### src/rtl/tblink_rpc_clkctrl_pkg.sv
// Command and status codes shared by the tblink controlled-clock controller.
package tblink_rpc_clkctrl_pkg;

  typedef enum logic [7:0] {
    CMD_GET_TIME    = 8'd1,
    CMD_SET_TIMER   = 8'd2,
    CMD_RELEASE     = 8'd3,
    CMD_SET_DIVISOR = 8'd4,
    CMD_HALT        = 8'd5
  } cmd_e;

  localparam logic [7:0] ST_OK          = 8'h00;
  localparam logic [7:0] ST_BAD_CHANNEL = 8'h01;
  localparam logic [7:0] ST_UNKNOWN     = 8'hFF;

endpackage

### src/rtl/tblink_rpc_clkdiv.sv
// One controlled-clock channel: period 2*(div+1) uclocks, registered output.
// Keeps counting while high even when disabled, so a halt never truncates a high phase.
module tblink_rpc_clkdiv #(
  parameter int DIV_W = 32
) (
  input  logic             uclock,
  input  logic             reset,
  input  logic             en_i,
  input  logic             wr_i,
  input  logic [DIV_W-1:0] div_i,
  output logic             cclock_o,
  output logic             rise_o
);

  logic [DIV_W-1:0] div_q, div_d;
  logic [DIV_W-1:0] cnt_q, cnt_d;
  logic             clk_q, clk_d;
  logic             active;
  logic             wrap;

  always_comb begin
    active = en_i || clk_q;
    wrap   = active && (cnt_q == div_q);
    clk_d  = wrap ? ~clk_q : clk_q;
    div_d  = wr_i ? div_i : div_q;
    if (wr_i || !active || wrap) begin
      cnt_d = '0;
    end else begin
      cnt_d = cnt_q + 1'b1;
    end
  end

  always_ff @(posedge uclock or posedge reset) begin
    if (reset) begin
      div_q <= '0;
      cnt_q <= '0;
      clk_q <= 1'b0;
    end else begin
      div_q <= div_d;
      cnt_q <= cnt_d;
      clk_q <= clk_d;
    end
  end

  assign cclock_o = clk_q;
  assign rise_o   = wrap && !clk_q;

endmodule

### src/rtl/tblink_rpc_clkctrl.sv
// Controlled-clock generator and time-keeper behind the cmd_in toggle handshake.
// Commands execute on the first edge they are pending; get toggles with 1-cycle latency.
module tblink_rpc_clkctrl
  import tblink_rpc_clkctrl_pkg::*;
#(
  parameter int N_CLOCKS         = 2,
  parameter int TIME_W           = 64,
  parameter int DIV_W            = 32,
  parameter int CMD_IN_PARAMS_SZ = 8,
  parameter int CMD_IN_RSP_SZ    = 8
) (
  input  logic                          uclock,
  input  logic                          reset,
  output logic [N_CLOCKS-1:0]           cclock,
  input  logic                          hreq_i,
  output logic                          hreq_o,
  input  logic [7:0]                    cmd_in,
  input  logic [7:0]                    cmd_in_sz,
  input  logic [8*CMD_IN_PARAMS_SZ-1:0] cmd_in_params,
  input  logic                          cmd_in_put_i,
  output logic                          cmd_in_get_i,
  output logic [8*CMD_IN_RSP_SZ-1:0]    cmd_in_rsp,
  output logic [7:0]                    cmd_in_rsp_sz
);

  logic                       run_q, run_d;
  logic                       armed_q, armed_d;
  logic                       hreq_q, hreq_d;
  logic                       get_q, get_d;
  logic [TIME_W-1:0]          count_q, count_d;
  logic [TIME_W-1:0]          target_q, target_d;
  logic [TIME_W-1:0]          count_inc;
  logic [8*CMD_IN_RSP_SZ-1:0] rsp_q, rsp_d;
  logic [7:0]                 rsp_sz_q, rsp_sz_d;
  logic [N_CLOCKS-1:0]        div_wr;
  logic [N_CLOCKS-1:0]        rise;
  logic [7:0]                 ch;
  logic [DIV_W-1:0]           div_val;
  logic                       pending, expire, en;
  logic                       unused_ok;

  assign en        = run_q && !hreq_i;
  assign pending   = cmd_in_put_i != get_q;
  assign ch        = cmd_in_params[7:0];
  assign div_val   = cmd_in_params[8 +: DIV_W];
  assign count_inc = count_q + 1'b1;
  // Equality against the wrapped sum keeps the compare correct across counter wrap.
  assign expire    = armed_q && rise[0] && (count_inc == target_q);
  assign unused_ok = ^{cmd_in_sz, cmd_in_params, rise};

  always_comb begin
    for (int k = 0; k < N_CLOCKS; k++) begin
      div_wr[k] = pending && (cmd_in == CMD_SET_DIVISOR) && (ch == 8'(k));
    end
  end

  always_comb begin
    run_d    = run_q;
    armed_d  = armed_q;
    hreq_d   = hreq_q;
    target_d = target_q;
    get_d    = get_q;
    rsp_d    = rsp_q;
    rsp_sz_d = rsp_sz_q;
    count_d  = rise[0] ? count_inc : count_q;
    if (expire) begin
      run_d   = 1'b0;
      armed_d = 1'b0;
      hreq_d  = 1'b1;
    end
    // Command writes come last so they win over a coincident expiry.
    if (pending) begin
      get_d    = cmd_in_put_i;
      rsp_d    = '0;
      rsp_sz_d = 8'd0;
      case (cmd_in)
        CMD_GET_TIME: begin
          rsp_d[TIME_W-1:0] = count_q;
          rsp_sz_d          = 8'd8;
        end
        CMD_SET_TIMER: begin
          target_d = count_q + cmd_in_params[TIME_W-1:0];
          armed_d  = 1'b1;
        end
        CMD_RELEASE: begin
          run_d  = 1'b1;
          hreq_d = 1'b0;
        end
        CMD_SET_DIVISOR: begin
          rsp_d[7:0] = (ch < 8'(N_CLOCKS)) ? ST_OK : ST_BAD_CHANNEL;
          rsp_sz_d   = 8'd1;
        end
        CMD_HALT: run_d = 1'b0;
        default: begin
          rsp_d[7:0] = ST_UNKNOWN;
          rsp_sz_d   = 8'd1;
        end
      endcase
    end
  end

  always_ff @(posedge uclock or posedge reset) begin
    if (reset) begin
      run_q    <= 1'b0;
      armed_q  <= 1'b0;
      hreq_q   <= 1'b0;
      get_q    <= 1'b0;
      count_q  <= '0;
      target_q <= '0;
      rsp_q    <= '0;
      rsp_sz_q <= 8'd0;
    end else begin
      run_q    <= run_d;
      armed_q  <= armed_d;
      hreq_q   <= hreq_d;
      get_q    <= get_d;
      count_q  <= count_d;
      target_q <= target_d;
      rsp_q    <= rsp_d;
      rsp_sz_q <= rsp_sz_d;
    end
  end

  for (genvar k = 0; k < N_CLOCKS; k++) begin : g_ch
    tblink_rpc_clkdiv #(.DIV_W(DIV_W)) u_div (
      .uclock   (uclock),
      .reset    (reset),
      .en_i     (en),
      .wr_i     (div_wr[k]),
      .div_i    (div_val),
      .cclock_o (cclock[k]),
      .rise_o   (rise[k])
    );
  end

  assign hreq_o        = hreq_q;
  assign cmd_in_get_i  = get_q;
  assign cmd_in_rsp    = rsp_q;
  assign cmd_in_rsp_sz = rsp_sz_q;

endmodule

### config.mk
export PLATFORM = asap7
export DESIGN_NAME = tblink_rpc_clkctrl
export DESIGN_NICKNAME = d
export VERILOG_FILES = /design/src/rtl/tblink_rpc_clkctrl_pkg.sv /design/src/rtl/tblink_rpc_clkdiv.sv /design/src/rtl/tblink_rpc_clkctrl.sv
export SDC_FILE = /design/constraint.sdc
export NUM_CORES = 1
export LEC_CHECK = 0
export BUFFER_PORTS_ARGS = -buffer_cell BUFx2_ASAP7_75t_R
export CAP_MARGIN = 20
export CORE_UTILIZATION = 30
export CORNER = BC
export DETAILED_ROUTE_END_ITERATION = 8
export RECOVER_POWER = 50
export SLEW_MARGIN = 40
export SYNTH_ARGS = -nofsm -noshare
export SYNTH_HDL_FRONTEND = slang
export SYNTH_HIERARCHICAL = 1
export SYNTH_MINIMUM_KEEP_SIZE = 0
export SYNTH_SLANG_ARGS = --single-unit
### constraint.sdc
# times in ps, capacitances in fF
create_clock -name uclock -period 870 [get_ports uclock]
set_input_delay 87 -clock uclock [delete_from_list [all_inputs] [get_ports uclock]]
set_output_delay 87 -clock uclock [all_outputs]
set_load 3 [all_outputs]
==> run_summary.xml, run 1 <==
<?xml version="1.0" encoding="UTF-8"?>
<metrics>
  <group name="run_status">
    <metric name="run_status" unit="">finished, violations left</metric>
    <metric name="violations" unit="">max-capacitance violations, max-slew violations</metric>
  </group>
  <group name="placement">
    <metric name="placement.io_buffers" unit="">145</metric>
    <metric name="post-dp-hpwl" unit="mm">6.057</metric>
    <metric name="place_congestion" unit="">0.5758</metric>
  </group>
  <group name="clock_network">
    <metric name="clk_path_buf_depth" unit="">3</metric>
    <metric name="numClockSinks" unit="">328</metric>
    <metric name="cts.repair.resized" unit="">0</metric>
    <metric name="cts_tree" unit="">built</metric>
    <metric name="post-cts-setup-buffers" unit="">0</metric>
    <metric name="insertion_delay" unit="ps">73</metric>
    <metric name="worst_setup_hold_path_clk_slew" unit="ps">14</metric>
    <metric name="post_cts_hold_buffer_count" unit="">0</metric>
    <metric name="cts.htree.levels" unit="">1</metric>
    <metric name="cts_buffers" unit="">21</metric>
    <metric name="root_cell_of_the_clock_tree" unit="">BUFx8_ASAP7_75t_R</metric>
  </group>
  <group name="critical_path">
    <metric name="worstPathMaxFanout" unit="">21</metric>
    <metric name="critical_path.startpoint" unit="">count_q[0]</metric>
    <metric name="cp_data_arrival_time" unit="ps">620</metric>
    <metric name="setup.worst_path.class" unit="">flop to flop</metric>
    <metric name="cp-start-kind" unit="">flop</metric>
    <metric name="crit_required" unit="ps">928</metric>
    <metric name="rrSetupSlack" unit="ps">309</metric>
    <metric name="worst_r2r_endpoint" unit="">hreq_o</metric>
    <metric name="regToRegStartpoint" unit="">count_q[0]</metric>
    <metric name="setup.worst_path.end" unit="">hreq_o</metric>
    <metric name="worst_r2r_path_depth" unit="">10</metric>
    <metric name="worstSetupEndpointType" unit="">flop</metric>
  </group>
  <group name="final_layout">
    <metric name="antenna_diodes" unit="">0</metric>
    <metric name="areaGrowthSynthToFinish" unit="%">10.92</metric>
    <metric name="num-nets-final" unit="">2730</metric>
    <metric name="multi_input_comb_area" unit="µm²">183.1</metric>
    <metric name="sequential_cell_area" unit="µm²">124.3</metric>
    <metric name="fillers" unit="">5111</metric>
    <metric name="post_route_cells_drive_above_1_share" unit="%">37.26</metric>
  </group>
  <group name="floorplanning">
    <metric name="boundaryPins" unit="">160</metric>
    <metric name="core.rowCount" unit="">121</metric>
    <metric name="die_width" unit="µm">34.99</metric>
    <metric name="start_util" unit="%">30.33</metric>
    <metric name="floorplan.die.height" unit="µm">34.99</metric>
    <metric name="die_area" unit="µm²">1224</metric>
    <metric name="core_area" unit="µm²">1076</metric>
  </group>
  <group name="synthesis">
    <metric name="syn_area_per_cell" unit="µm²">0.1448</metric>
    <metric name="synthesis.instances" unit="">2254</metric>
    <metric name="synth-warning-count" unit="">34</metric>
    <metric name="syn_area" unit="µm²">326.4</metric>
  </group>
  <group name="sta">
    <metric name="slew_headroom" unit="%">-28.93</metric>
    <metric name="finalClockSkew" unit="ps">8.375</metric>
    <metric name="actual_slew_at_the_worst_max_slew_pin" unit="ps">412.6</metric>
    <metric name="finalCriticalPeriod" unit="ps">561.5</metric>
    <metric name="max_freq" unit="GHz">1.781</metric>
    <metric name="finalMaxSlewViolations" unit="">132</metric>
    <metric name="final_min_period_over_clock_period" unit="%">64.53</metric>
    <metric name="setup-tns-final" unit="ps">0</metric>
    <metric name="setup-violations-final" unit="">0</metric>
    <metric name="grt_setup_unrepaired" unit="">false</metric>
    <metric name="hold_violations" unit="">0</metric>
  </group>
  <group name="route">
    <metric name="drtAntennaViolNets" unit="">0</metric>
    <metric name="detailedRoute.firstPassIterationCount" unit="">5</metric>
    <metric name="detail_route.wl_per_cell" unit="µm">2.680</metric>
    <metric name="drt_drc_violations_left" unit="">0</metric>
    <metric name="wirelength" unit="mm">7.932</metric>
    <metric name="via_per_inst" unit="">7.509</metric>
    <metric name="detailedRoute.firstIterationViolations" unit="">570</metric>
    <metric name="detailroute.via_count" unit="">22230</metric>
  </group>
  <group name="grt">
    <metric name="grt_use_total" unit="%">7.533</metric>
    <metric name="first_global_vias" unit="">19310</metric>
    <metric name="grt_first_pass_wirelength" unit="mm">11.63</metric>
    <metric name="grt_start_max_net_pins" unit="">111</metric>
    <metric name="grt-ovfl-total" unit="">0</metric>
  </group>
  <group name="hold_path">
    <metric name="hold_path_startpoint" unit="">cmd_in_put_i</metric>
    <metric name="hp-class" unit="">primary input to flop</metric>
  </group>
  <group name="pwr">
    <metric name="ir_worst_vdd" unit="V">0.001572</metric>
    <metric name="power_density" unit="nW/µm²">3114</metric>
    <metric name="power_leakage" unit="µW">0.2184</metric>
    <metric name="finalPower" unit="µW">1128</metric>
  </group>
  <group name="job">
    <metric name="max_cap_viol_count" unit="">2</metric>
  </group>
</metrics>
per-stage QoR:
stage | instance area, µm² | cells | setup WS (ps) | util [%] | hold WS (ps)
floorplan | 340.9 | 2584 | 408.6 | - | 36.36
global placement | 351.6 | 2917 | 315.0 | 32.67 | 37.47
detailed placement | 352.3 | 2920 | 314.9 | 32.74 | 37.83
CTS | 361.1 | 2955 | 313.1 | 33.55 | 9.319
global route | 362.1 | 2960 | 293.0 | 33.65 | 10.95
finish | 362.1 | 2960 | 308.5 | 33.65 | 15.40
critical path, stage by stage, from the launching register on:
cell and delay, ps:
DFFASRHQNx1_ASAP7_75t_R 68, OR5x1_ASAP7_75t_R 66, OR4x1_ASAP7_75t_R 86, OR3x1_ASAP7_75t_R 86
OR3x1_ASAP7_75t_R 65, OR4x1_ASAP7_75t_R 41, XNOR2x2_ASAP7_75t_R 23, AND3x1_ASAP7_75t_R 17
AND4x1_ASAP7_75t_R 22, AND4x2_ASAP7_75t_R 33, OA22x2_ASAP7_75t_R 19
per-layer routing:
| layer | vias to the layer above | track usage, % | routed length, µm |
|---|---|---|---|
| M7 | - | 0 | 0 |
| M4 | 127 | 1.399 | 586 |
| M5 | 2 | 1.534 | 250 |
| M6 | 0 | 0 | 0 |
| M3 | 1026 | 14.92 | 3794 |
| M1 | 8077 | - | - |
| M2 | 13000 | 18.98 | 3301 |
state kept, by name, summed over array words and instances (netlist names):
| signal | cells |
|---|---|
| armed_q | 1 |
| cmd_in_get_i | 1 |
| cmd_in_rsp | 64 |
| cmd_in_rsp_sz | 2 |
| count_q | 64 |
| g_ch.u_div/cclock_o | 2 |
| g_ch.u_div/cnt_q | 64 |
| g_ch.u_div/div_q | 64 |
| hreq_o | 1 |
| run_q | 1 |
| target_q | 64 |
worst min path at each step:
| stage | endpoint | depth (start not counted) | slack (ps) |
|---|---|---|---|
| 6_report | cmd_in_get_i | 1 | 15 |
| 3_5_place_dp | armed_q | 1 | 38 |
| 3_3_place_gp | armed_q | 1 | 37 |
| 5_1_grt | cmd_in_get_i | 1 | 11 |
| 2_1_floorplan | armed_q | 1 | 36 |
| 4_1_cts | cmd_in_get_i | 1 | 9 |
cell type report:
class                   instances  share of cell area, %
multi-input cells            1590                  50.56
flip-flops and latches        328                  34.34
tie cells                     334                  4.034
repair buffers                162                  3.684
inverters                     208                  2.521
well taps                     303                  2.440
clock buffers                  28                  2.053
clock inverters                 7                 0.3745
power by group:
group	total (µW)	internal (µW)	switching (µW)	leakage, µW
clock	468	246	222	0.00800
combinational	210	105	105	0.173
sequential	450	432	18.4	0.0377
cells in the final DEF (no fill, tap or decap), types with 6 or more instances in the layout:
cell type                count
DFFASRHQNx1_ASAP7_75t_R    328
TIEHIx1_ASAP7_75t_R        328
INVx1_ASAP7_75t_R          206
XNOR2x2_ASAP7_75t_R        192
AND2x2_ASAP7_75t_R         158
BUFx2_ASAP7_75t_R          151
XOR2x2_ASAP7_75t_R         126
AO21x1_ASAP7_75t_R         126
NAND2x1_ASAP7_75t_R        120
OA21x2_ASAP7_75t_R         106
NOR2x1_ASAP7_75t_R          94
AND3x1_ASAP7_75t_R          91
OR3x1_ASAP7_75t_R           77
OAI22x1_ASAP7_75t_R         74
OR2x2_ASAP7_75t_R           65
OR4x1_ASAP7_75t_R           50
MAJx2_ASAP7_75t_R           47
OA211x2_ASAP7_75t_R         38
AO221x1_ASAP7_75t_R         31
OR5x1_ASAP7_75t_R           30
OAI21x1_ASAP7_75t_R         26
BUFx16f_ASAP7_75t_R         21
AO22x1_ASAP7_75t_R          17
AOI21x1_ASAP7_75t_R         16
OR3x4_ASAP7_75t_R           16
AO32x1_ASAP7_75t_R          14
AND4x1_ASAP7_75t_R          10
OR4x2_ASAP7_75t_R           10
XNOR2x1_ASAP7_75t_R          6
NOR3x1_ASAP7_75t_R           6
AO211x2_ASAP7_75t_R          6
AOI211x1_ASAP7_75t_R         6
TIELOx1_ASAP7_75t_R          6
BUFx8_ASAP7_75t_R            6
OR2x4_ASAP7_75t_R            6
No activity file was read; power rests on OpenSTA's default activity.
==> run 2: changes to the inputs <==
- clock period: 870 -> 564 ps (I/O delays scaled with it)
==> run 2 against run 1 <==
  * The run still ends with max-capacitance violations, max-slew violations unresolved
  * Critical path depth rose by 5
  * Sequential power up 54%
  * Cell count rose by 0.20%
  * Largest cell class unchanged
==> run_summary.xml, run 2 (synthesis results as in run 1) <==
<?xml version="1.0" encoding="UTF-8"?>
<metrics>
  <group name="run_status">
    <metric name="run_status" unit="">finished, violations left</metric>
    <metric name="violations" unit="">max-capacitance violations, max-slew violations</metric>
  </group>
  <group name="final_layout">
    <metric name="post_route_cells_drive_above_1_share" unit="%">37.44</metric>
    <metric name="areaGrowthSynthToFinish" unit="%">10.60</metric>
    <metric name="fillers" unit="">5196</metric>
    <metric name="layout_common_cells" unit="">DFFASRHQNx1_ASAP7_75t_R, TIEHIx1_ASAP7_75t_R, INVx1_ASAP7_75t_R</metric>
    <metric name="antenna_diodes" unit="">0</metric>
    <metric name="multi_input_comb_area" unit="µm²">183.1</metric>
    <metric name="num-nets-final" unit="">2734</metric>
    <metric name="sequential_cell_area" unit="µm²">124.3</metric>
  </group>
  <group name="route">
    <metric name="drt_drc_violations_left" unit="">0</metric>
    <metric name="dr_wl_m3" unit="mm">3.839</metric>
    <metric name="detail_route.wl_per_cell" unit="µm">2.700</metric>
    <metric name="detailroute.via_count" unit="">22290</metric>
    <metric name="detailedRoute.firstIterationViolations" unit="">548</metric>
    <metric name="detailedRoute.firstPassIterationCount" unit="">4</metric>
    <metric name="route.layer.m2.wl" unit="mm">3.328</metric>
    <metric name="via_per_inst" unit="">7.514</metric>
    <metric name="drtAntennaViolNets" unit="">0</metric>
    <metric name="m4_wirelength" unit="µm">632</metric>
    <metric name="wirelength" unit="mm">8.007</metric>
  </group>
  <group name="critical_path">
    <metric name="critical_path.cell_chain" unit="">XOR2x2 &gt; OR4x1 &gt; OR4x1 &gt; OR4x1 &gt; NOR2x1 &gt; AND3x1 &gt; INVx1 &gt; OR5x1 &gt; OR5x1 &gt; OR5x1 &gt; OR5x1 &gt; OR5x1 &gt; NOR3x1 &gt; AND4x2 &gt; OA22x2</metric>
    <metric name="crit_required" unit="ps">619</metric>
    <metric name="slowest_delay" unit="ps">58</metric>
    <metric name="critical_path.startpoint" unit="">g_ch[0].u_div/cnt_q[23]</metric>
    <metric name="worstSetupEndpointType" unit="">flop</metric>
    <metric name="critical_path.slowest_cell" unit="">DFFASRHQNx1_ASAP7_75t_R</metric>
    <metric name="cp_data_arrival_time" unit="ps">520</metric>
    <metric name="worstPathMaxFanout" unit="">6</metric>
    <metric name="critPathBufInv" unit="">1</metric>
    <metric name="cell_type_group_with_the_largest_total_delay_on_the_critical_path" unit="">simple AND/OR/NAND/NOR gates</metric>
    <metric name="top_cell_by_count_worst_path" unit="">OR5x1_ASAP7_75t_R</metric>
    <metric name="cp-start-kind" unit="">flop</metric>
    <metric name="setup.worst_path.class" unit="">flop to flop</metric>
    <metric name="regToRegStartpoint" unit="">g_ch[0].u_div/cnt_q[23]</metric>
  </group>
  <group name="hold_path">
    <metric name="hold_path_startpoint" unit="">cmd_in_params[33]</metric>
    <metric name="hp-class" unit="">primary input to flop</metric>
  </group>
  <group name="sta">
    <metric name="actual_slew_at_the_worst_max_slew_pin" unit="ps">403.0</metric>
    <metric name="final_min_period_over_clock_period" unit="%">82.38</metric>
    <metric name="finalClockSkew" unit="ps">7.519</metric>
    <metric name="grt_setup_unrepaired" unit="">false</metric>
    <metric name="finalMaxSlewViolations" unit="">132</metric>
    <metric name="min_setup_slack_post_route" unit="ps">99.40</metric>
    <metric name="max_freq" unit="GHz">2.152</metric>
    <metric name="finalCriticalPeriod" unit="ps">464.6</metric>
    <metric name="hold_violations" unit="">0</metric>
    <metric name="setup-tns-final" unit="ps">0</metric>
    <metric name="slew_headroom" unit="%">-25.95</metric>
    <metric name="setup-violations-final" unit="">0</metric>
  </group>
  <group name="floorplanning">
    <metric name="floorplan.die.height" unit="µm">34.99</metric>
    <metric name="core.rowCount" unit="">121</metric>
    <metric name="boundaryPins" unit="">160</metric>
    <metric name="core_area" unit="µm²">1076</metric>
    <metric name="die_area" unit="µm²">1224</metric>
    <metric name="start_util" unit="%">30.33</metric>
    <metric name="die_width" unit="µm">34.99</metric>
  </group>
  <group name="placement">
    <metric name="post-dp-hpwl" unit="mm">6.127</metric>
    <metric name="place_congestion" unit="">0.5820</metric>
    <metric name="detailedPlace.worstSlack" unit="ps">105.2</metric>
    <metric name="placement.io_buffers" unit="">145</metric>
  </group>
  <group name="grt">
    <metric name="first_global_vias" unit="">19340</metric>
    <metric name="grt_start_max_net_pins" unit="">111</metric>
    <metric name="grt-ovfl-total" unit="">0</metric>
    <metric name="grt_first_pass_wirelength" unit="mm">11.73</metric>
    <metric name="grt_use_total" unit="%">7.634</metric>
  </group>
  <group name="clock_network">
    <metric name="cts_buffers" unit="">20</metric>
    <metric name="worst_setup_hold_path_clk_slew" unit="ps">15</metric>
    <metric name="root_cell_of_the_clock_tree" unit="">BUFx8_ASAP7_75t_R</metric>
    <metric name="clk_path_buf_depth" unit="">3</metric>
    <metric name="post-cts-setup-buffers" unit="">0</metric>
    <metric name="cts.htree.levels" unit="">1</metric>
    <metric name="insertion_delay" unit="ps">73</metric>
    <metric name="numClockSinks" unit="">328</metric>
    <metric name="cts_tree" unit="">built</metric>
  </group>
  <group name="pwr">
    <metric name="ir_worst_vdd" unit="V">0.002388</metric>
    <metric name="power_leakage" unit="µW">0.2167</metric>
    <metric name="power_density" unit="nW/µm²">4748</metric>
  </group>
  <group name="job">
    <metric name="max_cap_viol_count" unit="">2</metric>
  </group>
</metrics>
==> run 2: cell count changes in the layout (fill, tap and decap cells not counted), sizes merged <==
cell / previous run / this run
INV: 212 / 210
BUF: 190 / 201
CKINVDC: 3 / 0
==> run 2: path summary, 6_finish.rpt <==
| path | end | slack, ps | cells after the start |
|---|---|---|---|
| setup / recovery | hreq_o | 99 | 15 |
| hold / removal | g_ch[0].u_div/div_q[25] | 6 | 2 |
| setup reg to reg | hreq_o | 99 | 15 |
| hold reg to reg | g_ch[1].u_div/cclock_o | 38 | 1 |
| max in group asynchronous | target_q[49] | 223 | 5 |
| min in group asynchronous | target_q[17] | 49 | 2 |
==> run 2: per-layer routing <==
| layer | track usage (%) | up-vias | share of wire, % |
|---|---|---|---|
| M5 | 1.241 | 2 | 2.6 |
| M1 | - | 8085 | - |
| M6 | 0 | 0 | 0 |
| M7 | 0 | - | 0 |
| M4 | 1.701 | 144 | 7.9 |
| M3 | 15.09 | 1028 | 48 |
| M2 | 19.29 | 13030 | 42 |
==> run 2: what timing repair did <==
action                                 4_1_cts  5_1_grt
hold buffers                                 3        0
resized for setup                            0        0
endpoints found under the hold margin        2        0
==> run 2: layout make-up <==
| type | count | share of cell area (%) |
|---|---|---|
| clock inverter | 2 | 0.04846 |
| tie | 334 | 4.046 |
| sequential | 328 | 34.44 |
| timing repair buffer | 167 | 3.650 |
| tap | 303 | 2.447 |
| multi-input combinational | 1590 | 50.72 |
| inverter | 208 | 2.528 |
| clock buffer | 34 | 2.124 |
==> run 2: per-stage QoR <==
| stage | total power, µW | instance area [µm²] | hold WS (ps) | std cells | util [%] |
|---|---|---|---|---|---|
| after floorplan | 976.2 | 340.9 | 36.36 | 2584 | - |
| after global placement | 1031 | 352.1 | 37.61 | 2922 | 32.72 |
| after detailed placement | 1032 | 352.2 | 37.82 | 2922 | 32.72 |
| after CTS | 1721 | 360.2 | 2.302 | 2961 | 33.47 |
| after global routing | 1766 | 361.1 | 4.211 | 2966 | 33.55 |
| final | 1714 | 361.1 | 5.871 | 2966 | 33.55 |
==> run 2: report_power, final <==
group          internal, µW  total (µW)  switching (µW)
clock network           372         693             321
logic                   164         327             163
registers               666         695            28.4
==> run 3: changes to the inputs <==
- clock period: 564 -> 430 ps (I/O delays scaled with it)
==> run 3 against run 2 <==
  * The flow still finishes with violations (max-capacitance violations, max-slew violations)
  * Worst setup slack got worse by 95 ps
  * Sequential share of layout area decreased by 0.96 points
  * Clock skew increased by 0.26 ps
  * Non-clock buffer count increased by 116
  * Critical path type unchanged
==> run_summary.xml, run 3 (synthesis results as in run 1) <==
<?xml version="1.0" encoding="UTF-8"?>
<metrics>
  <group name="sta">
    <metric name="max_freq" unit="GHz">2.351</metric>
    <metric name="setup-tns-final" unit="ps">0</metric>
    <metric name="actual_slew_at_the_worst_max_slew_pin" unit="ps">423.4</metric>
    <metric name="setup-violations-final" unit="">0</metric>
    <metric name="hold_violations" unit="">0</metric>
    <metric name="finalClockSkew" unit="ps">7.776</metric>
    <metric name="final_min_period_over_clock_period" unit="%">98.94</metric>
    <metric name="finalCriticalPeriod" unit="ps">425.4</metric>
    <metric name="slew_headroom" unit="%">-32.32</metric>
    <metric name="finalMaxSlewViolations" unit="">66</metric>
    <metric name="grt_setup_unrepaired" unit="">true</metric>
    <metric name="timing.hold.ws" unit="ps">5.566</metric>
  </group>
  <group name="route">
    <metric name="dr_wl_m3" unit="mm">4.072</metric>
    <metric name="detailedRoute.firstIterationViolations" unit="">481</metric>
    <metric name="m4_wirelength" unit="µm">727</metric>
    <metric name="detailedRoute.firstPassIterationCount" unit="">4</metric>
    <metric name="via_per_inst" unit="">7.463</metric>
    <metric name="highest-signal-layer" unit="">M6</metric>
    <metric name="drtAntennaViolNets" unit="">0</metric>
    <metric name="wirelength" unit="mm">8.346</metric>
    <metric name="detail_route.wl_per_cell" unit="µm">2.708</metric>
    <metric name="detailroute.via_count" unit="">23000</metric>
    <metric name="drt_drc_violations_left" unit="">0</metric>
    <metric name="route.layer.m2.wl" unit="mm">3.329</metric>
  </group>
  <group name="final_layout">
    <metric name="num-nets-final" unit="">2851</metric>
    <metric name="layout_common_cells" unit="">DFFASRHQNx1_ASAP7_75t_R, TIEHIx1_ASAP7_75t_R, INVx1_ASAP7_75t_R</metric>
    <metric name="final_standard_cell_count_with_taps_included_and_fillers_excluded" unit="">3082</metric>
    <metric name="antenna_diodes" unit="">0</metric>
    <metric name="fillers" unit="">5172</metric>
    <metric name="post_route_cells_drive_above_1_share" unit="%">40.12</metric>
    <metric name="final_core_utilization" unit="%">34.51</metric>
    <metric name="areaGrowthSynthToFinish" unit="%">13.77</metric>
    <metric name="post-route-cell-area" unit="µm²">371.4</metric>
  </group>
  <group name="critical_path">
    <metric name="worst_r2r_path_depth" unit="">15</metric>
    <metric name="crit_required" unit="ps">484</metric>
    <metric name="rrSetupSlack" unit="ps">5</metric>
    <metric name="cp_data_arrival_time" unit="ps">479</metric>
    <metric name="setup.worst_path.class" unit="">flop to flop</metric>
    <metric name="worstPathMaxFanout" unit="">3</metric>
    <metric name="worst_r2r_endpoint" unit="">hreq_o</metric>
    <metric name="regToRegStartpoint" unit="">g_ch[0].u_div/cnt_q[0]</metric>
    <metric name="worstSetupEndpointType" unit="">flop</metric>
    <metric name="cp-start-kind" unit="">flop</metric>
  </group>
  <group name="floorplanning">
    <metric name="core.rowCount" unit="">121</metric>
    <metric name="die_width" unit="µm">34.99</metric>
    <metric name="boundaryPins" unit="">160</metric>
    <metric name="core_area" unit="µm²">1076</metric>
    <metric name="die_area" unit="µm²">1224</metric>
    <metric name="start_util" unit="%">30.33</metric>
    <metric name="floorplan.die.height" unit="µm">34.99</metric>
  </group>
  <group name="clock_network">
    <metric name="insertion_delay" unit="ps">73</metric>
    <metric name="root_cell_of_the_clock_tree" unit="">BUFx8_ASAP7_75t_R</metric>
    <metric name="worst_setup_hold_path_clk_slew" unit="ps">16</metric>
    <metric name="clk_path_buf_depth" unit="">3</metric>
    <metric name="cts_buffers" unit="">21</metric>
    <metric name="cts_tree" unit="">built</metric>
    <metric name="numClockSinks" unit="">328</metric>
    <metric name="cts.htree.levels" unit="">1</metric>
  </group>
  <group name="placement">
    <metric name="place_congestion" unit="">0.5737</metric>
    <metric name="post-dp-hpwl" unit="mm">6.488</metric>
    <metric name="dpl_cell_area" unit="µm²">358.8</metric>
    <metric name="numPlacedInstances" unit="">2991</metric>
    <metric name="placement.io_buffers" unit="">145</metric>
  </group>
  <group name="hold_path">
    <metric name="min_delay_worst_endpoint" unit="">g_ch[1].u_div/div_q[29]</metric>
    <metric name="hold-path-cell-count" unit="">3</metric>
    <metric name="hold_path_startpoint" unit="">cmd_in_params[37]</metric>
    <metric name="hp-class" unit="">primary input to flop</metric>
  </group>
  <group name="job">
    <metric name="max_cap_viol_count" unit="">1</metric>
  </group>
  <group name="grt">
    <metric name="grt-ovfl-total" unit="">0</metric>
    <metric name="grt_first_pass_wirelength" unit="mm">12.18</metric>
    <metric name="first_global_vias" unit="">20040</metric>
    <metric name="grt_start_max_net_pins" unit="">66</metric>
    <metric name="grt_use_total" unit="%">7.961</metric>
  </group>
  <group name="pwr">
    <metric name="power_density" unit="nW/µm²">6253</metric>
    <metric name="power_leakage" unit="µW">0.2293</metric>
    <metric name="ir_worst_vdd" unit="V">0.003097</metric>
  </group>
  <group name="run_status">
    <metric name="violations" unit="">max-capacitance violations, max-slew violations</metric>
    <metric name="run_status" unit="">finished, violations left</metric>
  </group>
</metrics>
==> run 3: timing repair <==
action	in CTS	in global routing
endpoints found under the setup margin	2	3
setup buffers	9	7
pin swaps	8	4
resized for setup	2	0
cloned	0	0
hold buffers	37	1
endpoints found under the hold margin	82	1
==> run 3: worst max path at each step <==
stage                            startpoint     end  slack (ps)  cells after the start
floorplan            g_ch[0].u_div/cnt_q[0]  hreq_o         0.9                     16
global placement     g_ch[0].u_div/div_q[0]  hreq_o           4                     15
detailed placement  g_ch[0].u_div/div_q[30]  hreq_o        -0.1                     15
CTS                 g_ch[0].u_div/div_q[27]  hreq_o           1                     15
global route        g_ch[0].u_div/div_q[24]  hreq_o          -3                     15
finish               g_ch[0].u_div/cnt_q[0]  hreq_o           5                     15
==> run 3: final cells by class <==
class / instances / area, µm² / area share [%]
well taps: 303 / 8.835 / 2.379
tie cells: 334 / 14.61 / 3.934
inverters: 208 / 9.142 / 2.461
flip-flops and latches: 328 / 124.3 / 33.48
clock inverters: 5 / 0.7436 / 0.2002
repair buffers: 283 / 22.47 / 6.050
multi-input cells: 1590 / 183.2 / 49.34
clock buffers: 31 / 8.019 / 2.159
==> run 3: metrics by stage <==
stage | power, µW | setup WS (ps)
final | 2322 | 4.572
after global routing | 2394 | -3.337
after CTS | 2337 | 1.343
after detailed placement | 1363 | -0.1086
after global placement | 1361 | 3.955
after floorplan | 1280 | 0.9253
==> run 3: worst max-delay path, cell delays in order (launching register included) <==
cell	delay (ps)
DFFASRHQNx1_ASAP7_75t_R	45
XOR2x2_ASAP7_75t_R	23
OR4x1_ASAP7_75t_R	29
OR4x1_ASAP7_75t_R	28
OR4x1_ASAP7_75t_R	30
NOR2x1_ASAP7_75t_R	13
AND3x4_ASAP7_75t_R	23
INVx2_ASAP7_75t_R	6
OR5x1_ASAP7_75t_R	32
OR5x1_ASAP7_75t_R	27
OR5x1_ASAP7_75t_R	26
OR5x1_ASAP7_75t_R	34
OR5x1_ASAP7_75t_R	31
NOR3x1_ASAP7_75t_R	10
AND4x2_ASAP7_75t_R	30
OA22x2_ASAP7_75t_R	18
==> run 3: routing by layer <==
metal | up-vias | global-route usage [%]
M1 | 8320 | -
M2 | 13440 | 19.64
M3 | 1105 | 16.23
M4 | 133 | 1.660
M5 | 2 | 1.277
M6 | 0 | 0
M7 | - | 0
==> run 3: power by group <==
| group | internal (µW) | switching, µW | total, µW |
|---|---|---|---|
| Combinational | 224 | 221 | 446 |
| Clock | 529 | 440 | 970 |
| Sequential | 872 | 34.8 | 907 |
| Total | 1630 | 696 | 2320 |
